This run uses the IHP SG13G2 PDK with a modified .lib file. The gates' delay, capacitance and power values were changed, so the results differ from those of the original IHP SG13G2. The other PDK files (.lef, .gds, wire RC) are unchanged.

--- src/rtl/mips_hazard_sequencer.sv ---
// Pipeline controller for the 5-stage MIPS datapath: ID decode, hazard stall/redirect,
// EX forwarding selects, boot/run/drain/halt sequencing and saturating perf counters.
module mips_hazard_sequencer #(
    parameter int BOOT_CYCLES  = 2,
    parameter int DRAIN_CYCLES = 3,
    parameter int CNT_W        = 16
) (
    input  logic             clk,
    input  logic             rst,
    input  logic [31:0]      instr_id,
    input  logic             eq_id,
    input  logic [4:0]       ex_rs,
    input  logic [4:0]       ex_rt,
    input  logic [4:0]       ex_dst,
    input  logic [4:0]       mem_dst,
    input  logic [4:0]       wb_dst,
    input  logic             ex_regwrite,
    input  logic             mem_regwrite,
    input  logic             wb_regwrite,
    input  logic             ex_memread,
    input  logic             mem_memread,
    output logic             pc_write,
    output logic             if_id_write,
    output logic             pc_src,
    output logic             if_id_flush,
    output logic             hazard_sel,
    output logic [8:0]       ctrl_word,
    output logic [1:0]       forward_a,
    output logic [1:0]       forward_b,
    output logic [1:0]       state,
    output logic [CNT_W-1:0] cycle_cnt,
    output logic [CNT_W-1:0] stall_cnt,
    output logic [CNT_W-1:0] flush_cnt
);

    typedef enum logic [1:0] {
        S_BOOT   = 2'b00,
        S_RUN    = 2'b01,
        S_DRAIN  = 2'b10,
        S_HALTED = 2'b11
    } state_t;

    localparam int SEQ_MAX = (BOOT_CYCLES > DRAIN_CYCLES) ? BOOT_CYCLES : DRAIN_CYCLES;
    localparam int SEQ_W   = (SEQ_MAX > 1) ? $clog2(SEQ_MAX) : 1;
    localparam logic [SEQ_W-1:0] BOOT_LAST  = SEQ_W'(BOOT_CYCLES - 1);
    localparam logic [SEQ_W-1:0] DRAIN_LAST = SEQ_W'(DRAIN_CYCLES - 1);
    localparam logic [CNT_W-1:0] CNT_ONE    = CNT_W'(1);

    state_t           cur_state, nxt_state;
    logic [SEQ_W-1:0] seq_cnt, seq_nxt;

    logic [5:0] opcode, funct;
    logic [4:0] rs, rt;
    logic       known, uses_rt, is_beq, is_halt;
    logic       load_use, br_hazard, run, stall, taken, halt_go;

    assign opcode = instr_id[31:26];
    assign funct  = instr_id[5:0];
    assign rs     = instr_id[25:21];
    assign rt     = instr_id[20:16];

    always_comb begin
        ctrl_word = '0;
        known     = 1'b0;
        uses_rt   = 1'b0;
        is_beq    = 1'b0;
        is_halt   = 1'b0;
        case (opcode)
            6'b000000: begin
                known        = 1'b1;
                uses_rt      = 1'b1;
                ctrl_word[0] = 1'b1;
                case (funct)
                    6'b100000: ctrl_word[4:2] = 3'b010;
                    6'b100010: ctrl_word[4:2] = 3'b110;
                    6'b100100: ctrl_word[4:2] = 3'b000;
                    6'b100101: ctrl_word[4:2] = 3'b001;
                    6'b101010: ctrl_word[4:2] = 3'b111;
                    default: begin
                        // Unknown funct (including the all-zero nop) behaves as a bubble.
                        known     = 1'b0;
                        uses_rt   = 1'b0;
                        ctrl_word = '0;
                    end
                endcase
            end
            6'b100011: begin
                known     = 1'b1;
                ctrl_word = 9'b1_0_1_1_010_1_1;
            end
            6'b101011: begin
                known     = 1'b1;
                uses_rt   = 1'b1;
                ctrl_word = 9'b0_1_1_0_010_0_0;
            end
            6'b001000: begin
                known     = 1'b1;
                ctrl_word = 9'b0_0_1_1_010_0_1;
            end
            6'b000100: begin
                known   = 1'b1;
                uses_rt = 1'b1;
                is_beq  = 1'b1;
            end
            6'b111111: begin
                known   = 1'b1;
                is_halt = 1'b1;
            end
            default: ;
        endcase
    end

    assign load_use  = known & ex_memread & (ex_dst != 5'd0) &
                       ((ex_dst == rs) | (uses_rt & (ex_dst == rt)));
    assign br_hazard = is_beq &
                       ((ex_regwrite & (ex_dst != 5'd0) & ((ex_dst == rs) | (ex_dst == rt))) |
                        (mem_memread & (mem_dst != 5'd0) & ((mem_dst == rs) | (mem_dst == rt))));

    assign run     = (cur_state == S_RUN);
    assign stall   = run & (load_use | br_hazard);
    assign taken   = run & is_beq & eq_id & ~stall;
    assign halt_go = run & is_halt & ~stall;

    // The halt cycle freezes fetch so nothing younger than halt enters the pipe.
    always_comb begin
        pc_write    = run & ~stall & ~halt_go;
        if_id_write = run & ~stall & ~halt_go;
        hazard_sel  = run & ~stall & ~halt_go;
        pc_src      = taken;
        if_id_flush = taken;
    end

    function automatic logic [1:0] fwd_sel(input logic [4:0] src);
        if (mem_regwrite && (mem_dst != 5'd0) && (mem_dst == src))
            return 2'b01;
        else if (wb_regwrite && (wb_dst != 5'd0) && (wb_dst == src))
            return 2'b10;
        else
            return 2'b00;
    endfunction

    assign forward_a = fwd_sel(ex_rs);
    assign forward_b = fwd_sel(ex_rt);

    always_ff @(posedge clk or posedge rst) begin
        if (rst) begin
            cur_state <= S_BOOT;
            seq_cnt   <= '0;
        end else begin
            cur_state <= nxt_state;
            seq_cnt   <= seq_nxt;
        end
    end

    always_comb begin
        nxt_state = cur_state;
        seq_nxt   = seq_cnt;
        case (cur_state)
            S_BOOT: begin
                if (seq_cnt == BOOT_LAST) begin
                    nxt_state = S_RUN;
                    seq_nxt   = '0;
                end else begin
                    seq_nxt = seq_cnt + 1'b1;
                end
            end
            S_RUN: begin
                if (halt_go) begin
                    nxt_state = S_DRAIN;
                    seq_nxt   = '0;
                end
            end
            S_DRAIN: begin
                if (seq_cnt == DRAIN_LAST) begin
                    nxt_state = S_HALTED;
                    seq_nxt   = '0;
                end else begin
                    seq_nxt = seq_cnt + 1'b1;
                end
            end
            default: ;
        endcase
    end

    assign state = cur_state;

    always_ff @(posedge clk or posedge rst) begin
        if (rst) begin
            cycle_cnt <= '0;
            stall_cnt <= '0;
            flush_cnt <= '0;
        end else begin
            if ((cur_state == S_RUN || cur_state == S_DRAIN) && cycle_cnt != '1)
                cycle_cnt <= cycle_cnt + CNT_ONE;
            if (stall && stall_cnt != '1)
                stall_cnt <= stall_cnt + CNT_ONE;
            if (taken && flush_cnt != '1)
                flush_cnt <= flush_cnt + CNT_ONE;
        end
    end

endmodule

--- config.mk ---
export PLATFORM = ihp-sg13g2
export DESIGN_NAME = mips_hazard_sequencer
export DESIGN_NICKNAME = d
export VERILOG_FILES = /design/src/rtl/mips_hazard_sequencer.sv
export SDC_FILE = /design/constraint.sdc
export NUM_CORES = 1
export LEC_CHECK = 0
export BUFFER_PORTS_ARGS = -buffer_cell sg13g2_buf_2
export CAP_MARGIN = 5
export CORE_MARGIN = 20
export CORE_UTILIZATION = 51
export DETAILED_ROUTE_END_ITERATION = 10
export HOLD_SLACK_MARGIN = 0.15
export LIB_FILES = /design/modified/sg13g2_stdcell_typ_1p20V_25C.lib
export PLACE_DENSITY = 0.92
export SLEW_MARGIN = 40
export SYNTH_ARGS = -nofsm -noshare
export SYNTH_HDL_FRONTEND = slang
export SYNTH_SLANG_ARGS = --single-unit
--- constraint.sdc ---
create_clock -name clk -period 1.42 [get_ports clk]
set_input_delay 0.284 -clock clk [delete_from_list [all_inputs] [get_ports clk]]
set_output_delay 0.284 -clock clk [all_outputs]
set_load 0.02 [all_outputs]
--- ihp-sg13g2_excerpts/config.mk ---
# From ihp-sg13g2/config.mk (excerpt)
# The design's config.mk overrides what is set with ?=.
export DONT_USE_CELLS += \
sg13g2_lgcp_1 \
sg13g2_sighold \
sg13g2_slgcp_1 \
sg13g2_dfrbp_2
export IO_PLACER_V ?= Metal2
export IO_PLACER_H ?= Metal3
export CORE_MARGIN ?= 17.5
export PLACE_DENSITY ?= 0.65
export MIN_ROUTING_LAYER    ?= Metal2
export MAX_ROUTING_LAYER    ?= Metal5
--- ihp-sg13g2_excerpts/tech.lef ---
# From ihp-sg13g2/lef/sg13g2_tech.lef (excerpt)
LAYER Metal1
  TYPE ROUTING ;
  DIRECTION HORIZONTAL ;
  PITCH 0.42 ;
  WIDTH 0.16 ;
END Metal1
LAYER Metal2
  TYPE ROUTING ;
  DIRECTION VERTICAL ;
  PITCH 0.48 ;
  WIDTH 0.20 ;
END Metal2
LAYER Metal3
  TYPE ROUTING ;
  DIRECTION HORIZONTAL ;
  PITCH 0.42 ;
  WIDTH 0.20 ;
END Metal3
LAYER Metal4
  TYPE ROUTING ;
  DIRECTION VERTICAL ;
  PITCH 0.48 ;
  WIDTH 0.20 ;
END Metal4
LAYER Metal5
  TYPE ROUTING ;
  DIRECTION HORIZONTAL ;
  PITCH 0.42 ;
  WIDTH 0.20 ;
END Metal5
# From ihp-sg13g2/lef/sg13g2_stdcell.lef (excerpt)
SITE CoreSite
  CLASS CORE ;
  SIZE 0.48 BY 3.78 ;
END CoreSite
--- ihp-sg13g2_excerpts/setRC.tcl ---
# From ihp-sg13g2/setRC.tcl (excerpt)
# kohm/um and pF/um, for estimates until the routed wires are extracted.
set_layer_rc -layer Metal2 -resistance 2.53519E-03 -capacitance 1.69121E-04
set_layer_rc -layer Metal3 -resistance 1.54329E-03 -capacitance 1.82832E-04
set_layer_rc -layer Metal4 -resistance 6.31424E-04 -capacitance 1.66454E-04
set_layer_rc -layer Metal5 -resistance 6.84051E-04 -capacitance 8.57431E-05
set_wire_rc -signal -resistance 2.07259E-03 -capacitance 1.73072E-04
set_wire_rc -clock -resistance 2.48603E-03 -capacitance 1.44812E-04
--- ihp-sg13g2_excerpts/modified/cells.lib ---
/* Modified .lib (not the original IHP SG13G2 values) */
/* Excerpt of the modified library that the flow read. It holds, for a selection of cell families,
   the type with the most instances after synthesis (run 1). Some cells of the worst setup path
   after layout (run 1) are included. Some of that path's arcs have their delay table, with only the
   index points near the path's slews and loads. Where several tables fit an arc's edges, the
   slowest sets its delay; tables that set no delay on this path are left out. The other tables are
   samples, cut to their first index points. Other cells, attributes and tables are omitted. */
/* /design/modified/sg13g2_stdcell_typ_1p20V_25C.lib (modified) */
library (sg13g2_stdcell_typ_1p20V_25C) {
  delay_model : table_lookup;
  capacitive_load_unit (1,pf);
  leakage_power_unit : "1pW";
  time_unit : "1ns";
  voltage_unit : "1V";
  nom_voltage : 1.2;
  power_lut_template (POWER_7x7ds1) {
    variable_1 : input_transition_time;
    variable_2 : total_output_net_capacitance;
  }
  lu_table_template (TIMING_DELAY_7x7ds1) {
    variable_1 : input_net_transition;
    variable_2 : total_output_net_capacitance;
  }
  power_lut_template (passive_POWER_7x1ds1) {
    variable_1 : input_transition_time;
  }
  cell (sg13g2_a21oi_1) {
    area : 9.072;
    cell_leakage_power : 68.6862;
    pin (Y) {
      direction : "output";
      function : "!((A1*A2)+B1)";
      max_capacitance : 0.3;
      timing () {
        related_pin : "A1";
        timing_sense : negative_unate;
        timing_type : combinational;
        cell_rise (TIMING_DELAY_7x7ds1) {
          index_1 ("0.0186, 0.0966");
          index_2 ("0.001, 0.0234, 0.039");
          values ( \
            "0.0314298, 0.119731, 0.180053", \
            "0.048674, 0.141479, 0.202085" \
          );
        }
      }
    }
    pin (A1) {
      direction : "input";
      capacitance : 0.00277281;
      rise_capacitance : 0.00274705;
      fall_capacitance : 0.00279857;
    }
    pin (A2) {
      direction : "input";
      capacitance : 0.00280553;
      rise_capacitance : 0.00284815;
      fall_capacitance : 0.00276291;
    }
    pin (B1) {
      direction : "input";
      capacitance : 0.00264803;
      rise_capacitance : 0.0027129;
      fall_capacitance : 0.00258317;
    }
  }
  cell (sg13g2_and2_1) {
    area : 9.072;
    cell_leakage_power : 74.3094;
    pin (X) {
      direction : "output";
      function : "(A*B)";
      max_capacitance : 0.3;
    }
    pin (A) {
      direction : "input";
      capacitance : 0.00289852;
      rise_capacitance : 0.00290058;
      fall_capacitance : 0.00289644;
    }
    pin (B) {
      direction : "input";
      capacitance : 0.00289118;
      rise_capacitance : 0.00295203;
      fall_capacitance : 0.00283032;
    }
  }
  cell (sg13g2_and4_1) {
    area : 14.5152;
    pin (X) {
      direction : "output";
      function : "(A*B*C*D)";
      max_capacitance : 0.3;
      timing () {
        related_pin : "B";
        timing_sense : positive_unate;
        timing_type : combinational;
        cell_rise (TIMING_DELAY_7x7ds1) {
          index_1 ("0.0186, 0.0966, 0.174");
          index_2 ("0.001, 0.0234");
          values ( \
            "0.103342, 0.170746", \
            "0.127207, 0.194841", \
            "0.146254, 0.215071" \
          );
        }
      }
    }
    pin (A) {
      direction : "input";
      capacitance : 0.00270154;
      rise_capacitance : 0.0026863;
      fall_capacitance : 0.00271678;
    }
    pin (B) {
      direction : "input";
      capacitance : 0.0028452;
      rise_capacitance : 0.0028845;
      fall_capacitance : 0.00280589;
    }
    pin (C) {
      direction : "input";
      capacitance : 0.00283996;
      rise_capacitance : 0.00288987;
      fall_capacitance : 0.00279005;
    }
    pin (D) {
      direction : "input";
      capacitance : 0.00284903;
      rise_capacitance : 0.0029097;
      fall_capacitance : 0.00278835;
    }
  }
  cell (sg13g2_buf_1) {
    area : 7.2576;
    cell_leakage_power : 81.6346;
    pin (X) {
      direction : "output";
      function : "A";
      max_capacitance : 0.3;
      timing () {
        related_pin : "A";
        timing_sense : positive_unate;
        timing_type : combinational;
        cell_rise (TIMING_DELAY_7x7ds1) {
          index_1 ("0.0966, 0.174");
          index_2 ("0.001, 0.0234");
          values ( \
            "0.0497846, 0.0895368", \
            "0.0622728, 0.102467" \
          );
        }
      }
    }
    pin (A) {
      direction : "input";
      capacitance : 0.00305558;
      rise_capacitance : 0.00309519;
      fall_capacitance : 0.00301597;
    }
  }
  cell (sg13g2_dfrbpq_1) {
    area : 48.9888;
    cell_leakage_power : 500.306;
    pin (Q) {
      direction : "output";
      function : "IQ";
      max_capacitance : 0.3;
      timing () {
        related_pin : "CLK";
        timing_sense : non_unate;
        timing_type : rising_edge;
        cell_rise (TIMING_DELAY_7x7ds1) {
          index_1 ("0.0186, 0.0966, 0.174");
          index_2 ("0.0234, 0.039");
          values ( \
            "0.1994, 0.238385", \
            "0.233732, 0.272821", \
            "0.256725, 0.295804" \
          );
        }
      }
    }
    pin (CLK) {
      direction : "input";
      capacitance : 0.00265889;
      rise_capacitance : 0.00285058;
      fall_capacitance : 0.00243526;
      internal_power () {
        rise_power (passive_POWER_7x1ds1) {
          index_1 ("0.0186, 0.0966, 0.174");
          values ( \
            "0.00706995, 0.00682272, 0.00683962" \
          );
        }
      }
    }
    pin (D) {
      direction : "input";
      capacitance : 0.00136284;
      rise_capacitance : 0.00135315;
      fall_capacitance : 0.00137253;
    }
    pin (RESET_B) {
      direction : "input";
      capacitance : 0.00488319;
      rise_capacitance : 0.00489273;
      fall_capacitance : 0.00487524;
    }
    ff (IQ,IQN) {
      clear : "RESET_B'";
      clocked_on : "CLK";
      next_state : "D";
    }
  }
  cell (sg13g2_inv_1) {
    area : 5.4432;
    cell_leakage_power : 41.5821;
    pin (Y) {
      direction : "output";
      function : "!(A)";
      max_capacitance : 0.3;
      timing () {
        related_pin : "A";
        timing_sense : negative_unate;
        timing_type : combinational;
        cell_rise (TIMING_DELAY_7x7ds1) {
          index_1 ("0.0186, 0.0966");
          index_2 ("0.001, 0.0234, 0.039");
          values ( \
            "0.0166574, 0.0687665, 0.103791", \
            "0.0322651, 0.103177, 0.139597" \
          );
        }
      }
    }
    pin (A) {
      direction : "input";
      capacitance : 0.00309685;
      rise_capacitance : 0.00315274;
      fall_capacitance : 0.00304097;
    }
  }
  cell (sg13g2_mux2_1) {
    area : 18.144;
    cell_leakage_power : 229.095;
    pin (X) {
      direction : "output";
      function : "(!S*A0)+(S*A1)";
      max_capacitance : 0.3;
      timing () {
        related_pin : "A0";
        timing_sense : positive_unate;
        timing_type : combinational;
        cell_rise (TIMING_DELAY_7x7ds1) {
          index_1 ("0.0186, 0.0966");
          index_2 ("0.001, 0.0234, 0.039");
          values ( \
            "0.0583219, 0.110455, 0.143224", \
            "0.0845385, 0.136917, 0.169757" \
          );
        }
      }
    }
    pin (A0) {
      direction : "input";
      capacitance : 0.00361472;
      rise_capacitance : 0.00366991;
      fall_capacitance : 0.0035595;
    }
    pin (A1) {
      direction : "input";
      capacitance : 0.00374999;
      rise_capacitance : 0.00380497;
      fall_capacitance : 0.00369502;
    }
    pin (S) {
      direction : "input";
      capacitance : 0.0065654;
      rise_capacitance : 0.00662557;
      fall_capacitance : 0.00650524;
    }
  }
  cell (sg13g2_nand3_1) {
    area : 9.072;
    cell_leakage_power : 49.6953;
    pin (Y) {
      direction : "output";
      function : "!(A*B*C)";
      max_capacitance : 0.3;
      timing () {
        related_pin : "C";
        timing_sense : negative_unate;
        timing_type : combinational;
        cell_rise (TIMING_DELAY_7x7ds1) {
          index_1 ("0.0186, 0.0966");
          index_2 ("0.001, 0.0234");
          values ( \
            "0.0207152, 0.0632901", \
            "0.0407574, 0.0921307" \
          );
        }
      }
      internal_power () {
        related_pin : "C";
        rise_power (POWER_7x7ds1) {
          index_1 ("0.0186, 0.0966, 0.174");
          index_2 ("0.001, 0.0234, 0.039");
          values ( \
            "0.00149016, 0.00149771, 0.00147261", \
            "0.00135564, 0.00143011, 0.00142643", \
            "0.00139358, 0.00139437, 0.00141451" \
          );
        }
      }
    }
    pin (A) {
      direction : "input";
      capacitance : 0.00316775;
      rise_capacitance : 0.00320731;
      fall_capacitance : 0.00312818;
    }
    pin (B) {
      direction : "input";
      capacitance : 0.00331044;
      rise_capacitance : 0.0034264;
      fall_capacitance : 0.00319448;
    }
    pin (C) {
      direction : "input";
      capacitance : 0.00327709;
      rise_capacitance : 0.00341028;
      fall_capacitance : 0.0031439;
    }
  }
  cell (sg13g2_nor2_1) {
    area : 7.2576;
    cell_leakage_power : 78.7773;
    pin (Y) {
      direction : "output";
      function : "!(A+B)";
      max_capacitance : 0.3;
    }
    pin (A) {
      direction : "input";
      capacitance : 0.00334475;
      rise_capacitance : 0.0033134;
      fall_capacitance : 0.0033761;
    }
    pin (B) {
      direction : "input";
      capacitance : 0.00321097;
      rise_capacitance : 0.00329205;
      fall_capacitance : 0.00312987;
    }
  }
  cell (sg13g2_nor4_2) {
    area : 21.7728;
    pin (Y) {
      direction : "output";
      function : "!(A+B+C+D)";
      max_capacitance : 0.6;
      timing () {
        related_pin : "A";
        timing_sense : negative_unate;
        timing_type : combinational;
        cell_rise (TIMING_DELAY_7x7ds1) {
          index_1 ("0.0966, 0.174");
          index_2 ("0.001, 0.0468");
          values ( \
            "0.0970286, 0.292605", \
            "0.108853, 0.306474" \
          );
        }
      }
    }
    pin (A) {
      direction : "input";
      capacitance : 0.00633477;
      rise_capacitance : 0.00626159;
      fall_capacitance : 0.00640794;
    }
    pin (B) {
      direction : "input";
      capacitance : 0.00628888;
      rise_capacitance : 0.00626979;
      fall_capacitance : 0.00630795;
    }
    pin (C) {
      direction : "input";
      capacitance : 0.00623927;
      rise_capacitance : 0.00627017;
      fall_capacitance : 0.00620837;
    }
    pin (D) {
      direction : "input";
      capacitance : 0.00608737;
      rise_capacitance : 0.00629055;
      fall_capacitance : 0.00588419;
    }
  }
  cell (sg13g2_o21ai_1) {
    area : 9.072;
    cell_leakage_power : 64.5864;
    pin (Y) {
      direction : "output";
      function : "!((A1+A2)*B1)";
      max_capacitance : 0.3;
      timing () {
        related_pin : "A1";
        timing_sense : negative_unate;
        timing_type : combinational;
        cell_rise (TIMING_DELAY_7x7ds1) {
          index_1 ("0.0186, 0.0966, 0.174");
          index_2 ("0.001, 0.0234");
          values ( \
            "0.0487943, 0.163248", \
            "0.0696043, 0.186903", \
            "0.0831353, 0.207148" \
          );
        }
      }
    }
    pin (A1) {
      direction : "input";
      capacitance : 0.00313554;
      rise_capacitance : 0.00322169;
      fall_capacitance : 0.0030494;
    }
    pin (A2) {
      direction : "input";
      capacitance : 0.00310676;
      rise_capacitance : 0.00328061;
      fall_capacitance : 0.0029329;
    }
    pin (B1) {
      direction : "input";
      capacitance : 0.00298496;
      rise_capacitance : 0.00306865;
      fall_capacitance : 0.00290127;
    }
  }
  cell (sg13g2_or2_1) {
    area : 9.072;
    cell_leakage_power : 66.6391;
    pin (X) {
      direction : "output";
      function : "(A+B)";
      max_capacitance : 0.3;
      timing () {
        related_pin : "A";
        timing_sense : positive_unate;
        timing_type : combinational;
        cell_rise (TIMING_DELAY_7x7ds1) {
          index_1 ("0.0186, 0.0966, 0.174");
          index_2 ("0.001, 0.0234");
          values ( \
            "0.043966, 0.095426", \
            "0.0729537, 0.124822", \
            "0.0916477, 0.144194" \
          );
        }
      }
    }
    pin (A) {
      direction : "input";
      capacitance : 0.00269094;
      rise_capacitance : 0.00268064;
      fall_capacitance : 0.00270123;
    }
    pin (B) {
      direction : "input";
      capacitance : 0.00250386;
      rise_capacitance : 0.00256037;
      fall_capacitance : 0.00244734;
    }
  }
  cell (sg13g2_xnor2_1) {
    area : 14.5152;
    cell_leakage_power : 181.133;
    pin (Y) {
      direction : "output";
      function : "!(A^B)";
      max_capacitance : 0.3;
      timing () {
        related_pin : "B";
        timing_sense : positive_unate;
        timing_type : combinational;
        when : "A";
        cell_rise (TIMING_DELAY_7x7ds1) {
          index_1 ("0.0186, 0.0966, 0.174");
          index_2 ("0.001, 0.0234, 0.039");
          values ( \
            "0.0510539, 0.101172, 0.133278", \
            "0.0752483, 0.126497, 0.158901", \
            "0.0912593, 0.143178, 0.175738" \
          );
        }
      }
      internal_power () {
        related_pin : "B";
        rise_power (POWER_7x7ds1) {
          index_1 ("0.0186, 0.0966");
          index_2 ("0.001, 0.0234, 0.039");
          values ( \
            "0.00890922, 0.00887219, 0.00867007", \
            "0.00853157, 0.00870813, 0.00866523" \
          );
        }
      }
    }
    pin (A) {
      direction : "input";
      capacitance : 0.00601532;
      rise_capacitance : 0.00605083;
      fall_capacitance : 0.0059798;
    }
    pin (B) {
      direction : "input";
      capacitance : 0.00544449;
      rise_capacitance : 0.00546728;
      fall_capacitance : 0.0054217;
    }
  }
}
The following results are with the modified .lib, not the original.
Yosys cells after proc, flatten, opt, wreduce, memory -nomap -nowiden
Cells that the tools add are included.
W data, S select, Z words.

word-level totals
  register bits = 52
  input bits = 65
  output and inout port bits = 68
  logic and storage cells = 102

cells by class
  add/subtract/negate cells = 4
  equality and inequality tests = 28
  mux-type cells = 20
  bitwise logic cells = 24
  reduce and logical (&&, ||, !) cells = 21

operator list
  cell                     number
  $add A16 B1 Y16 const B  3
  $eq A6 B6 Y1 const B     8
  $ne A16 B16 Y1 const B   3
  $eq A5 B5 Y1             8
  $pmux W9 S4              1
  $mux W2                  10
  $and A1 B1 Y1            17
  $reduce_bool A5 Y1       3
  $pmux W2 S3              2
  $pmux W3 S4              1
  $reduce_or A5 Y1         2
  $logic_and A1 B1 Y1      9
  $eq A6 B3 Y1 const B     1
  $eq A6 B4 Y1 const B     1
  $logic_not A6 Y1         1
  $or A1 B1 Y1             5
  $eq A2 B1 Y1 const B     2
  $eq A2 B2 Y1 const B     2
  $mux W1                  4
  $ne A2 B2 Y1 const B     2
  $pmux W1 S2              2
  $reduce_and A4 Y1        1
  $reduce_bool A3 Y1       1
  $add A2 B1 Y2 const B    1
  6 further kinds          7

Logic depth before layout (Yosys ltp)
Gate-level depths: netlist (run 1).

  depth after elaboration = 13
  gate-level depth with buffers = 9
  depth with buffers taken out = 7

Least setup slack after synthesis (run 1)
No wires, ideal clock.

  path kind = in2out
  start point = input instr_id[27]
  end point = output if_id_write
  arrival time = 1.061 ns
  required time = 1.136 ns
  setup slack = 0.075 ns
  stages on the path = 9
  buffers on the path = 3
  cell sequence = and3_1 -> nand2_1 -> o21ai_1 -> o21ai_1 -> a22oi_1 -> buf_2 -> buf_2 -> a21oi_1 -> buf_1

on the way
  longest elaborated chain between the ends = 12
  elaborated cells on any way between the ends = 26
  classes of those cells = eq/ne: 5; mux: 4; bitwise: 14; reduce/logical: 3

ends and longest elaborated chain
  what                                                                   line      source
  from (decl)                                                            10        input logic [31:0] instr_id,
  $eq A6 B6 Y1 (tied with other cells)                                   68        case (opcode)
  $reduce_or A5 Y1 (no source line) or $reduce_or A2 Y1 (tied branches)  n/a
  $pmux W1 S2                                                            68
  $and A1 B1 Y1, on equally long branches                                113, 114
  $and A1 B1 Y1 or $or A1 B1 Y1 (tied branches)                          113, 114
  $and A1 B1 Y1                                                          113       assign load_use = known & ex_memread & (ex_dst != 5'd0) &
  $or A1 B1 Y1                                                           120       assign stall = run & (load_use | br_hazard);
  $and A1 B1 Y1                                                          120
  $not A1 Y1                                                             n/a
  $and A1 B1 Y1                                                          122       assign halt_go = run & is_halt & ~stall;
  $not A1 Y1                                                             n/a
  $and A1 B1 Y1 *                                                        n/a
  to (decl)                                                              23        output logic if_id_write,

Mark *: on every way between the ends. The rest lies on a longest branch, timed or not.

Final worst setup path (run 1)
  start point = register stall_cnt[0]
  end point = register stall_cnt[7]

on the way
  longest elaborated chain between the ends = 2
  elaborated cells on any way between the ends = 3
  classes of those cells = add/sub: 1; eq/ne: 1; reduce/logical: 1

ends and longest elaborated chain
  what                                                                     line  source
  from (decl)                                                              32    output logic [CNT_W-1:0] stall_cnt,
  from (signal assigned)                                                   196   stall_cnt <= stall_cnt + CNT_ONE;
  parallel branches: the longest is 2 deep, another holds $add A16 B1 Y16  n/a

Parallel ways; which one is timed is not known.
A chain may end at the register's enable or synchronous reset.

The excerpt's cells in the synthesized netlist (run 1)
instances and area
  cell                           number  area of all instances (um2)
  dfrbpq_1                       52      2547.4
  xnor2_1                        42      609.6
  nand3_1                        33      299.4
  inv_1                          19      103.4
  nor2_1                         18      130.6
  a21oi_1                        12      108.9
  o21ai_1                        12      108.9
  and2_1                         10      90.7
  and4_1                         8       116.1
  buf_1                          7       50.8
  or2_1                          5       45.4
  mux2_1                         4       72.6
  nor4_2                         1       21.8
  types not in the excerpt (21)  130     1500.4
  total                          353     5805.9

Slew, load and delay along the final worst setup path (run 1)
Loads are pin plus wire capacitance. Wire resistance can move a delay away from a plain table lookup.

launch
  path kind = reg2reg
  clock arrival at the launching flip-flop = 0.1398 ns

arcs
  cell      arc       edge in and out  input wire delay (ns)  input transition (ns)  fanout  output load (pF)  cell delay (ns)  output arrival (ns)
  dfrbpq_1  CLK -> Q  rise -> rise     0.0000                 0.0302                 5       0.0272            0.2138           0.3535
  and4_1    B -> X    rise -> rise     0.0002                 0.1046                 3       0.0134            0.1666           0.5204
  nand3_1   C -> Y    rise -> fall     0.0001                 0.0627                 3       0.0204            0.1264           0.6468
  nor4_2    A -> Y    fall -> rise     0.0004                 0.1256                 3       0.0164            0.1672           0.8145
  and4_1    D -> X    rise -> rise     0.0003                 0.1374                 8       0.0462            0.2651           1.0799
  buf_1     A -> X    rise -> rise     0.0010                 0.1625                 3       0.0138            0.0834           1.1642
  nor2_1    A -> Y    rise -> fall     0.0001                 0.0403                 1       0.0047            0.0297           1.1941
  nand3_1   C -> Y    fall -> rise     0.0000                 0.0204                 1       0.0080            0.0346           1.2287
  xnor2_1   B -> Y    rise -> rise     0.0001                 0.0353                 1       0.0030            0.0606           1.2895

end of the path
  arrival time = 1.2895 ns
  required time = 1.4519 ns
  setup slack = 0.1624 ns

The following results are with the modified .lib, not the original.
==> results.py, run 1 <==
metrics = {
    "critical_path": {
        "timing.rr.end": "stall_cnt[7]",
        "cp-end-kind": "flip-flop",
        "max_stage_delay_ns": 0.27,
        "cp.depth": 8,
        "worst_path_max_delay_cell": "and4_1",
        "r2r-start": "stall_cnt[0]",
        "critPathMaxFanout": 8,
        "critPathLaunchType": "flip-flop",
        "cp.buffers_inverters": 1,
        "crit_chain": "and4_1 -> nand3_1 -> nor4_2 -> and4_1 -> buf_1 -> nor2_1 -> nand3_1 -> xnor2_1",
        "crit_family": "simple AND/OR/NAND/NOR gates",
        "timing.critical_path.to": "stall_cnt[7]",
        "critical_path_required_ns": 1.45,
        "crit_arrival_ns": 1.29,
        "r2r_cells": 8,
        "critPathKind": "reg -> reg",
        "regToRegSetupSlack_ns": 0.16,
        "crit_start": "stall_cnt[0]",
    },
    "cts": {
        "post_cts.repair.setup_buffers": 0,
        "postCtsHoldBufs": 0,
        "cts.path.max_buffers": 2,
        "cts_buffers": 9,
        "ctsResizeCount": 0,
        "clock_latency_ns": 0.14,
        "cts-htree-levels": 3,
        "path_clk_slew_ns": 0.03,
        "root_buffer": "buf_4",
        "clock_sinks": 52,
        "cts_tree": "done",
    },
    "layout": {
        "fill_cells": 556,
        "finish.utilization": 0.656,
        "stdcell_area_mm2": 0.00711,
        "drive_gt1_frac": 0.281,
        "area_growth_pct": 22.4,
        "nets": 558,
        "diodes": 0,
    },
    "route": {
        "drt_iter0_drc": 177,
        "drc": 0,
        "wirelength_metal2_um": 6620,
        "metal3WireLength_um": 6240,
        "antenna_left": 0,
        "dr_wl_metal4_um": 353,
        "wl_per_cell_um": 26.7,
        "dr.pass1.iters": 4,
        "vias": 2944,
        "vias_per_cell": 5.95,
        "wl_um": 13200,
    },
    "floorplanning": {
        "initial_utilization": 0.536,
        "core_area_mm2": 0.0108,
        "dieWidth_um": 147,
        "taps": 0,
        "die_h_um": 147,
        "pin_count": 133,
        "rows": 27,
        "die-area_mm2": 0.0215,
    },
    "logic_synthesis": {
        "synth_xor_area_frac": 0.203,
        "syn_nets": 418,
        "synth_simple_gate_area_frac": 0.255,
        "yosys.area.top_type": "dfrbpq_1",
        "synth_top_area_frac": 0.439,
        "yosys-top-cells-area": "dfrbpq_1, xnor2_1, xor2_1, nand3_1, nand2_1",
        "syn-instance-count": 353,
        "synth_area_per_cell_um2": 16.4,
        "yosysWarningCount": 1,
        "synth_compound_area_frac": 0.0565,
        "synth_comb_area_leader": "simple AND/OR/NAND/NOR gates",
        "ys_seq_elements": 52,
        "yosysSeqAreaShare": 0.439,
        "synthMuxAreaShare": 0.0125,
        "synth_cell_types": 34,
        "synthesis.area_mm2": 0.00581,
    },
    "sta": {
        "final-setup-viol-count": 0,
        "finalCritPeriodShare": 0.886,
        "drv_fanout": 0,
        "fin_setup_tns_ns": 0,
        "finClkSkew_ns": 0.00354,
        "slew_headroom": 0.913,
        "fmaxAchievable_mhz": 795,
        "report.final.slew_viol_count": 0,
        "tightest_slew_ns": 0.218,
        "rsz0062_at_grt": "false",
        "period_minus_slack_ns": 1.26,
        "finalHoldViolCount": 0,
    },
    "min_path": {
        "hold_path.class": "reg -> reg",
    },
    "pwr": {
        "swShare": 0.299,
        "peakVddDrop_mv": 5.44,
        "power_density_mw_per_mm2": 380,
        "p_leak_nw": 270,
        "fin_total_pwr_mw": 2.70,
        "power_switching_mw": 0.807,
        "p_int_mw": 1.89,
        "p_comb_frac": 0.233,
        "seqPwrFrac": 0.567,
        "clockPowerShare": 0.201,
    },
    "global_routing": {
        "grt_usage": 0.0833,
        "antenna_found_initial": 0,
        "grt_max_degree": 9,
        "grt_pass1_vias": 3062,
        "grt_pass1_wl_um": 20300,
        "overflow": 0,
    },
    "run_status": {
        "outcome": "finished, final reports clean",
    },
    "placed_design": {
        "gp_congestion": 0.629,
        "io_buffers": 122,
        "dpl_cell_area_mm2": 0.00695,
        "place_hpwl_um": 10900,
    },
    "job": {
        "cap_viol_max_count": 0,
    },
}
==> logic make-up after synthesis <==
| logic type | count (synthesis) |
|---|---|
| muxes | 4 |
| DFF | 52 |
| AOI/OAI and AO/OA | 33 |
| buffers and inverters | 30 |
| xor gates and xnor gates | 81 |
| and+or+nand+nor | 153 |
==> layer usage <==
metal	GRT usage	share of wire	vias up
Metal5	0	0	-
Metal4	0.000859	0.027	0
Metal3	0.136	0.47	84
Metal2	0.205	0.50	1318
Metal1	-	-	1542
==> synthesized netlist by cell type (all sizes together) <==
cell type / n
nand3: 33
and3: 4
a221oi: 1
nor4: 11
or3: 1
or2: 5
a21o: 3
nor3: 15
mux2: 4
a22oi: 4
buf: 11
nand2: 21
nor2: 19
and2: 11
xor2: 39
or4: 4
nand4: 14
nor2b: 4
dfrbpq: 52
inv: 19
o21ai: 12
a21oi: 13
and4: 8
xnor2: 42
nand2b: 3
==> area by class of cell <==
| class | instances | area [µm²] | share of cell area |
|---|---|---|---|
| timing repair buffer | 140 | 1240 | 0.174 |
| inverter | 19 | 103 | 0.0146 |
| multi-input combinational | 271 | 3060 | 0.430 |
| clock buffer | 13 | 160 | 0.0225 |
| sequential | 52 | 2550 | 0.359 |
==> flip-flops by register name (all words and copies together), names as in the netlist <==
register,cells
seq_cnt,2
cycle_cnt,16
state,2
stall_cnt,16
flush_cnt,16
==> metrics by stage <==
step | hold slack (ns) | std cells | setup WS, ns
after CTS | 0.254 | 495 | 0.170
after global routing | 0.265 | 495 | 0.108
after detailed placement | 0.246 | 482 | 0.142
after floorplan | 0.249 | 353 | 0.0752
after global placement | 0.243 | 482 | 0.173
final | 0.252 | 495 | 0.162
==> worst reg2reg max path: stages (launching register included) <==
cell      delay [ns]
dfrbpq_1        0.21
and4_1          0.17
nand3_1         0.13
nor4_2          0.17
and4_1          0.27
buf_1           0.08
nor2_1          0.03
nand3_1         0.03
xnor2_1         0.06
==> power groups by stage <==
stage / Combinational (mW) / Sequential, mW / Clock (mW)
3_5_place_dp: 0.631 / 1.54 / 0
4_1_cts: 0.634 / 1.53 / 0.557
2_1_floorplan: 0.307 / 1.58 / 0
6_report: 0.627 / 1.53 / 0.542
3_3_place_gp: 0.605 / 1.52 / 0
5_1_grt: 0.682 / 1.54 / 0.612
==> worst min-delay path by stage <==
| stage | start | end | slack [ns] | cells after the start |
|---|---|---|---|---|
| 3_3_place_gp | cycle_cnt[5] | cycle_cnt[5] | 0.24 | 1 |
| 5_1_grt | cycle_cnt[4] | cycle_cnt[4] | 0.26 | 1 |
| 6_report | flush_cnt[1] | flush_cnt[1] | 0.25 | 1 |
| 4_1_cts | flush_cnt[1] | flush_cnt[1] | 0.25 | 1 |
| 3_5_place_dp | flush_cnt[1] | flush_cnt[1] | 0.25 | 1 |
| 2_1_floorplan | seq_cnt[1] | seq_cnt[1] | 0.25 | 2 |
==> cells in the final DEF (no fill, tap or decap), types with 3 or more instances in the layout <==
cell type    n
xnor2_1     42
nand2_1     21
nor2b_1      4
xor2_1      39
mux2_1       4
buf_2      122
a21oi_1     12
and3_1       3
o21ai_1     12
or4_1        4
nor4_1      10
inv_1       19
or2_1        5
nor2_1      18
buf_4        9
and2_1      10
and4_1       8
a21o_1       3
dfrbpq_1    52
nor3_1      13
a22oi_1      4
nand3_1     33
buf_1       22
nand4_1     14
(Power assumes the default switching activity.)
==> run 2, diff against run 1 <==
--- a/config.mk
+++ b/config.mk
@@ -5,14 +5,16 @@
 export SDC_FILE = /design/constraint.sdc
 export NUM_CORES = 1
 export LEC_CHECK = 0
+export ABC_AREA = 1
 export BUFFER_PORTS_ARGS = -buffer_cell sg13g2_buf_2
 export CAP_MARGIN = 5
 export CORE_MARGIN = 20
-export CORE_UTILIZATION = 51
+export CORE_UTILIZATION = 53
 export DETAILED_ROUTE_END_ITERATION = 10
 export HOLD_SLACK_MARGIN = 0.15
 export LIB_FILES = /design/modified/sg13g2_stdcell_typ_1p20V_25C.lib
-export PLACE_DENSITY = 0.92
+export PLACE_DENSITY = 0.93
+export SKIP_CTS_REPAIR_TIMING = 1
 export SLEW_MARGIN = 40
 export SYNTH_ARGS = -nofsm -noshare
 export SYNTH_HDL_FRONTEND = slang
The following results are with the modified .lib, not the original.
==> run 2 against run 1 <==
  * Die area is 6.8% higher
  * Register-to-register slack got worse by 0.05 ns
  * Final cell count grew 27%
  * Flip-flop and latch count stayed put
  * Fmax shrank 4.2%
  * Core utilization is 1.3 points higher
  * Largest cell class unchanged
  * Largest power group unchanged
==> results.py, run 2 <==
metrics = {
    "sta": {
        "finalCritPeriodShare": 0.924,
        "finClkSkew_ns": 0.00343,
        "tightest_slew_ns": 0.222,
        "fin_setup_tns_ns": 0,
        "final-setup-viol-count": 0,
        "period_minus_slack_ns": 1.31,
        "fmaxAchievable_mhz": 762,
        "slew_headroom": 0.911,
        "rsz0062_at_grt": "false",
        "report.final.slew_viol_count": 0,
        "drv_fanout": 0,
        "finalHoldViolCount": 0,
    },
    "layout": {
        "stdcell_count": 628,
        "fill_cells": 609,
        "nets": 691,
        "multiInputGateArea_mm2": 0.00359,
        "top_regs": "cycle_cnt: 16 flops, flush_cnt: 16 flops, stall_cnt: 16 flops",
        "diodes": 0,
        "layout_common_cells": "buf_2, nand2_1, inv_1, dfrbpq_1, xnor2_1",
        "area_growth_pct": 19.6,
        "drive_gt1_frac": 0.279,
        "regArea_mm2": 0.00255,
        "layout_commonest_cell": "buf_2",
    },
    "route": {
        "vias": 3597,
        "dr_wl_metal4_um": 624,
        "vias_per_cell": 5.73,
        "wl_per_cell_um": 23.7,
        "drt_iter0_drc": 202,
        "metal3WireLength_um": 5540,
        "wl_um": 14900,
        "dr.pass1.iters": 4,
        "drc": 0,
        "antenna_left": 0,
        "wirelength_metal2_um": 8680,
    },
    "logic_synthesis": {
        "yosys-top-cells-area": "dfrbpq_1, nand2_1, xnor2_1, xor2_1, nand3_1",
        "synth_area_per_cell_um2": 13.7,
        "synth.most_common_cell": "nand2_1",
        "yosysSeqAreaShare": 0.386,
        "syn_nets": 545,
        "yosysWarningCount": 1,
        "yosys.area.top_type": "dfrbpq_1",
        "synth_cell_types": 31,
        "syn-instance-count": 480,
        "synth_top_area_frac": 0.386,
        "ys.flop_type": "dfrbpq_1",
        "synthesis.area_mm2": 0.00660,
        "ys_seq_elements": 52,
        "synth_common_cells": "nand2_1, dfrbpq_1, inv_1, xnor2_1",
    },
    "critical_path": {
        "crit_chain": "buf_2 -> nor2_1 -> nand2_1 -> inv_1 -> nand2_1 -> nor2_1 -> a21oi_1 -> a21oi_1 -> nand2_1 -> nand2_1 -> a21oi_1 -> nand2_1 -> inv_1 -> buf_2",
        "critPathLaunchType": "input pin",
        "cp-end-kind": "primary output",
        "critPathMaxFanout": 4,
        "crit_arrival_ns": 1.03,
        "cp_common_cell": "nand2_1",
        "worst_path_max_delay_cell": "a21oi_1",
        "r2r_cells": 13,
        "regToRegSetupSlack_ns": 0.11,
        "r2r-start": "flush_cnt[1]",
        "critical_path_required_ns": 1.14,
        "timing.rr.end": "flush_cnt[2]",
        "critPathKind": "in -> out",
        "max_stage_delay_ns": 0.08,
    },
    "cts": {
        "root_buffer": "buf_4",
        "cts_tree": "done",
        "cts_buffers": 9,
        "cts.path.max_buffers": 2,
        "path_clk_slew_ns": 0.03,
        "clock_sinks": 52,
        "cts-htree-levels": 3,
        "clock_latency_ns": 0.14,
    },
    "global_routing": {
        "grt_usage": 0.0880,
        "grt_pass1_wl_um": 23200,
        "overflow": 0,
        "grt_pass1_vias": 3495,
        "antenna_found_initial": 0,
        "grt_max_degree": 9,
    },
    "floorplanning": {
        "rows": 28,
        "taps": 0,
        "die-area_mm2": 0.0230,
        "core_area_mm2": 0.0118,
        "initial_utilization": 0.560,
        "pin_count": 133,
        "dieWidth_um": 152,
        "die_h_um": 152,
    },
    "min_path": {
        "min_from": "flush_cnt[15]",
        "hold_path.class": "reg -> reg",
        "holdPathStages": 1,
        "worstHoldEndpoint": "flush_cnt[15]",
    },
    "placed_design": {
        "dp_cells": 611,
        "io_buffers": 122,
        "place_hpwl_um": 12500,
        "gp_congestion": 0.582,
    },
    "job": {
        "cap_viol_max_count": 0,
    },
    "pwr": {
        "power_density_mw_per_mm2": 395,
        "p_leak_nw": 278,
        "peakVddDrop_mv": 7.98,
    },
    "run_status": {
        "outcome": "finished, final reports clean",
    },
}
-- run 2: layout make-up --
class	instances	area share
multi-input cells	362	0.455
flip-flops and latches	52	0.323
repair buffers	149	0.165
inverters	52	0.0361
clock buffers	13	0.0202
-- run 2: power by group --
| group | internal [mW] | switching (mW) |
|---|---|---|
| registers | 1.40 | 0.0874 |
| clock network | 0.227 | 0.318 |
| logic | 0.367 | 0.721 |
| total | 1.99 | 1.13 |
-- run 2: layer usage --
metal	vias up	global-route usage	share of wire
Metal1	1866	-	-
Metal2	1619	0.259	0.58
Metal3	110	0.112	0.37
Metal4	2	0.000197	0.042
Metal5	-	0	0.00047
-- run 2: logic make-up after synthesis --
logic type      count (synthesis)  synth area share
simple gates                  255             0.338
xor+xnor                       67             0.147
buf+inv                        66            0.0709
flops                          52             0.386
compound gates                 40            0.0577
-- run 2: how the worst max path moves through the flow --
| stage | from | to | slack [ns] | cells past startpoint |
|---|---|---|---|---|
| 4_1_cts | cycle_cnt[2] | cycle_cnt[0] | 0.04 | 15 |
| 3_3_place_gp | instr_id[21] | if_id_write | 0.13 | 13 |
| 2_1_floorplan | ex_dst[4] | if_id_write | 0.19 | 14 |
| 5_1_grt | flush_cnt[2] | flush_cnt[2] | 0.02 | 13 |
| 6_report | instr_id[26] | if_id_flush | 0.11 | 14 |
| 3_5_place_dp | cycle_cnt[2] | cycle_cnt[0] | 0.06 | 15 |
-- run 2: through the flow --
step / total power [mW] / setup WS, ns / hold WS [ns] / instance area [µm²] / utilization
after floorplan: 2.21 / 0.193 / 0.243 / 6600 / -
after global placement: 2.51 / 0.129 / 0.236 / 7690 / 0.652
after detailed placement: 2.58 / 0.0555 / 0.246 / 7690 / 0.652
after CTS: 3.14 / 0.0449 / 0.251 / 7850 / 0.666
after global routing: 3.31 / 0.0167 / 0.258 / 7890 / 0.669
final: 3.12 / 0.108 / 0.250 / 7890 / 0.669
-- run 2: worst max-delay path, delay by kind of cell --
kind | cells | cell delay, ns
AO/OA/AOI/OAI | 3 | 0.22
buffers and inverters | 4 | 0.21
AND/OR/NAND/NOR | 7 | 0.32
==> run 3, diff against run 2 <==
--- a/config.mk
+++ b/config.mk
@@ -9,11 +9,11 @@
 export BUFFER_PORTS_ARGS = -buffer_cell sg13g2_buf_2
 export CAP_MARGIN = 5
 export CORE_MARGIN = 20
-export CORE_UTILIZATION = 53
+export CORE_UTILIZATION = 45
 export DETAILED_ROUTE_END_ITERATION = 10
 export HOLD_SLACK_MARGIN = 0.15
 export LIB_FILES = /design/modified/sg13g2_stdcell_typ_1p20V_25C.lib
-export PLACE_DENSITY = 0.93
+export PLACE_DENSITY_LB_ADDON = 0.12
 export SKIP_CTS_REPAIR_TIMING = 1
 export SLEW_MARGIN = 40
 export SYNTH_ARGS = -nofsm -noshare
==> constraint.sdc (replaced) <==
create_clock -name clk -period 1.6 [get_ports clk]
set_input_delay 0.32 -clock clk [delete_from_list [all_inputs] [get_ports clk]]
set_output_delay 0.32 -clock clk [all_outputs]
set_load 0.02 [all_outputs]
The following results are with the modified .lib, not the original.
==> run 3 against run 2 <==
  * Setup slack improved by 0.095 ns
  * Power fell by 13%
  * Register-to-register slack improved by 0.16 ns
  * Final cell count fell by 1.1%
  * Wire length fell by 10%
  * Global-route usage fell by 1.7 points
  * Clock power fell by 11%
==> results.py, run 3 (same netlist as run 2, synthesis figures left out) <==
metrics = {
    "global_routing": {
        "grt_max_degree": 9,
        "grt_pass1_wl_um": 21500,
        "grt_pass1_vias": 3423,
        "overflow": 0,
        "antenna_found_initial": 0,
        "grt_usage": 0.0714,
    },
    "floorplanning": {
        "die_h_um": 161,
        "die-area_mm2": 0.0260,
        "pin_count": 133,
        "initial_utilization": 0.467,
        "rows": 31,
        "dieWidth_um": 161,
        "taps": 0,
        "core_area_mm2": 0.0141,
    },
    "layout": {
        "layout_commonest_cell": "buf_2",
        "top_regs": "cycle_cnt: 16 flops, flush_cnt: 16 flops, stall_cnt: 16 flops",
        "finish.utilization": 0.555,
        "diodes": 0,
        "stdcell_count": 621,
        "fill_cells": 830,
        "drive_gt1_frac": 0.277,
        "layout_common_cells": "buf_2, nand2_1, dfrbpq_1",
        "stdcell_area_mm2": 0.00783,
        "area_growth_pct": 18.6,
        "nets": 684,
    },
    "critical_path": {
        "r2r-start": "cycle_cnt[1]",
        "crit_start": "instr_id[21]",
        "crit_chain": "buf_2 -> inv_1 -> nand2_1 -> nand2_1 -> nor2_1 -> nor2b_1 -> nor2_1 -> a21oi_1 -> nand2_1 -> nand2_1 -> a21oi_1 -> nor2b_1 -> buf_2",
        "max_stage_delay_ns": 0.11,
        "crit_family": "simple AND/OR/NAND/NOR gates",
        "crit_arrival_ns": 1.08,
        "cp.buffers_inverters": 3,
        "critPathMaxFanout": 4,
        "worst_path_max_delay_cell": "nor2b_1",
        "critPathLaunchType": "input pin",
        "critical_path_required_ns": 1.28,
        "cp-end-kind": "primary output",
        "critPathKind": "in -> out",
        "cp_common_cell": "nand2_1",
    },
    "job": {
        "cap_viol_max_count": 0,
    },
    "pwr": {
        "power_density_mw_per_mm2": 348,
        "fin_total_pwr_mw": 2.72,
        "peakVddDrop_mv": 7.75,
        "p_leak_nw": 433,
    },
    "cts": {
        "cts_buffers": 9,
        "root_buffer": "buf_4",
        "cts_tree": "done",
        "clock_latency_ns": 0.14,
        "cts.path.max_buffers": 2,
        "clock_sinks": 52,
        "path_clk_slew_ns": 0.03,
        "cts-htree-levels": 3,
    },
    "placed_design": {
        "place_hpwl_um": 11200,
        "dpl_cell_area_mm2": 0.00767,
        "dpl_worst_slack_ns": 0.203,
        "dp_cells": 608,
        "gp_congestion": 0.584,
        "io_buffers": 122,
    },
    "route": {
        "vias_per_cell": 5.30,
        "drc": 0,
        "dr.pass1.iters": 4,
        "wl_um": 13400,
        "vias": 3290,
        "wl_per_cell_um": 21.5,
        "drt_iter0_drc": 120,
        "antenna_left": 0,
    },
    "sta": {
        "fin_setup_tns_ns": 0,
        "finalWorstSetupSlack_ns": 0.202,
        "slew_headroom": 0.926,
        "finClkSkew_ns": 0.00258,
        "drv_fanout": 0,
        "period_minus_slack_ns": 1.40,
        "rsz0062_at_grt": "false",
        "finalCritPeriodShare": 0.874,
        "tightest_slew_ns": 0.185,
        "fmaxAchievable_mhz": 715,
        "finalHoldViolCount": 0,
        "report.final.slew_viol_count": 0,
        "final-setup-viol-count": 0,
        "hold_ws_ns": 0.251,
    },
    "min_path": {
        "min_from": "cycle_cnt[13]",
        "hold_path.class": "reg -> reg",
    },
    "run_status": {
        "outcome": "finished, final reports clean",
    },
}
run 3: cell count changes in the layout (fill, tap and decap cells not counted), sizes merged:
cell  delta
buf      -7
run 3: worst paths after layout:
| path | to | slack [ns] | depth (start not counted) |
|---|---|---|---|
| min | cycle_cnt[13] | 0.25 | 2 |
| max | hazard_sel | 0.20 | 13 |
| max in group asynchronous | stall_cnt[2] | 0.87 | 4 |
| min reg2reg | cycle_cnt[13] | 0.25 | 2 |
| min in group asynchronous | state[0] | 0.43 | 2 |
| max reg2reg | cycle_cnt[0] | 0.27 | 15 |
run 3: per-layer routing:
layer | vias to the layer above | share of wire | track usage | wire length (µm)
Metal5 | - | 0 | 0 | 0
Metal1 | 1846 | - | - | -
Metal4 | 0 | 0.0075 | 0 | 100
Metal3 | 26 | 0.46 | 0.119 | 6130
Metal2 | 1418 | 0.53 | 0.173 | 7120
run 3: tightest hold or removal path, delay by kind of cell, from the launching register on:
| family | cells | cell delay (ns) |
|---|---|---|
| simple gates | 2 | 0.05 |
| flops | 1 | 0.17 |
run 3: power breakdown:
part	internal, mW	switching [mW]
clock	0.201	0.285
sequential	1.24	0.0968
combinational	0.313	0.587
run 3: layout make-up:
type | instances | area [µm²] | area share
repair buffers | 142 | 1250 | 0.160
flip-flops and latches | 52 | 2550 | 0.325
clock buffers | 13 | 160 | 0.0204
multi-input cells | 362 | 3580 | 0.458
inverters | 52 | 285 | 0.0364
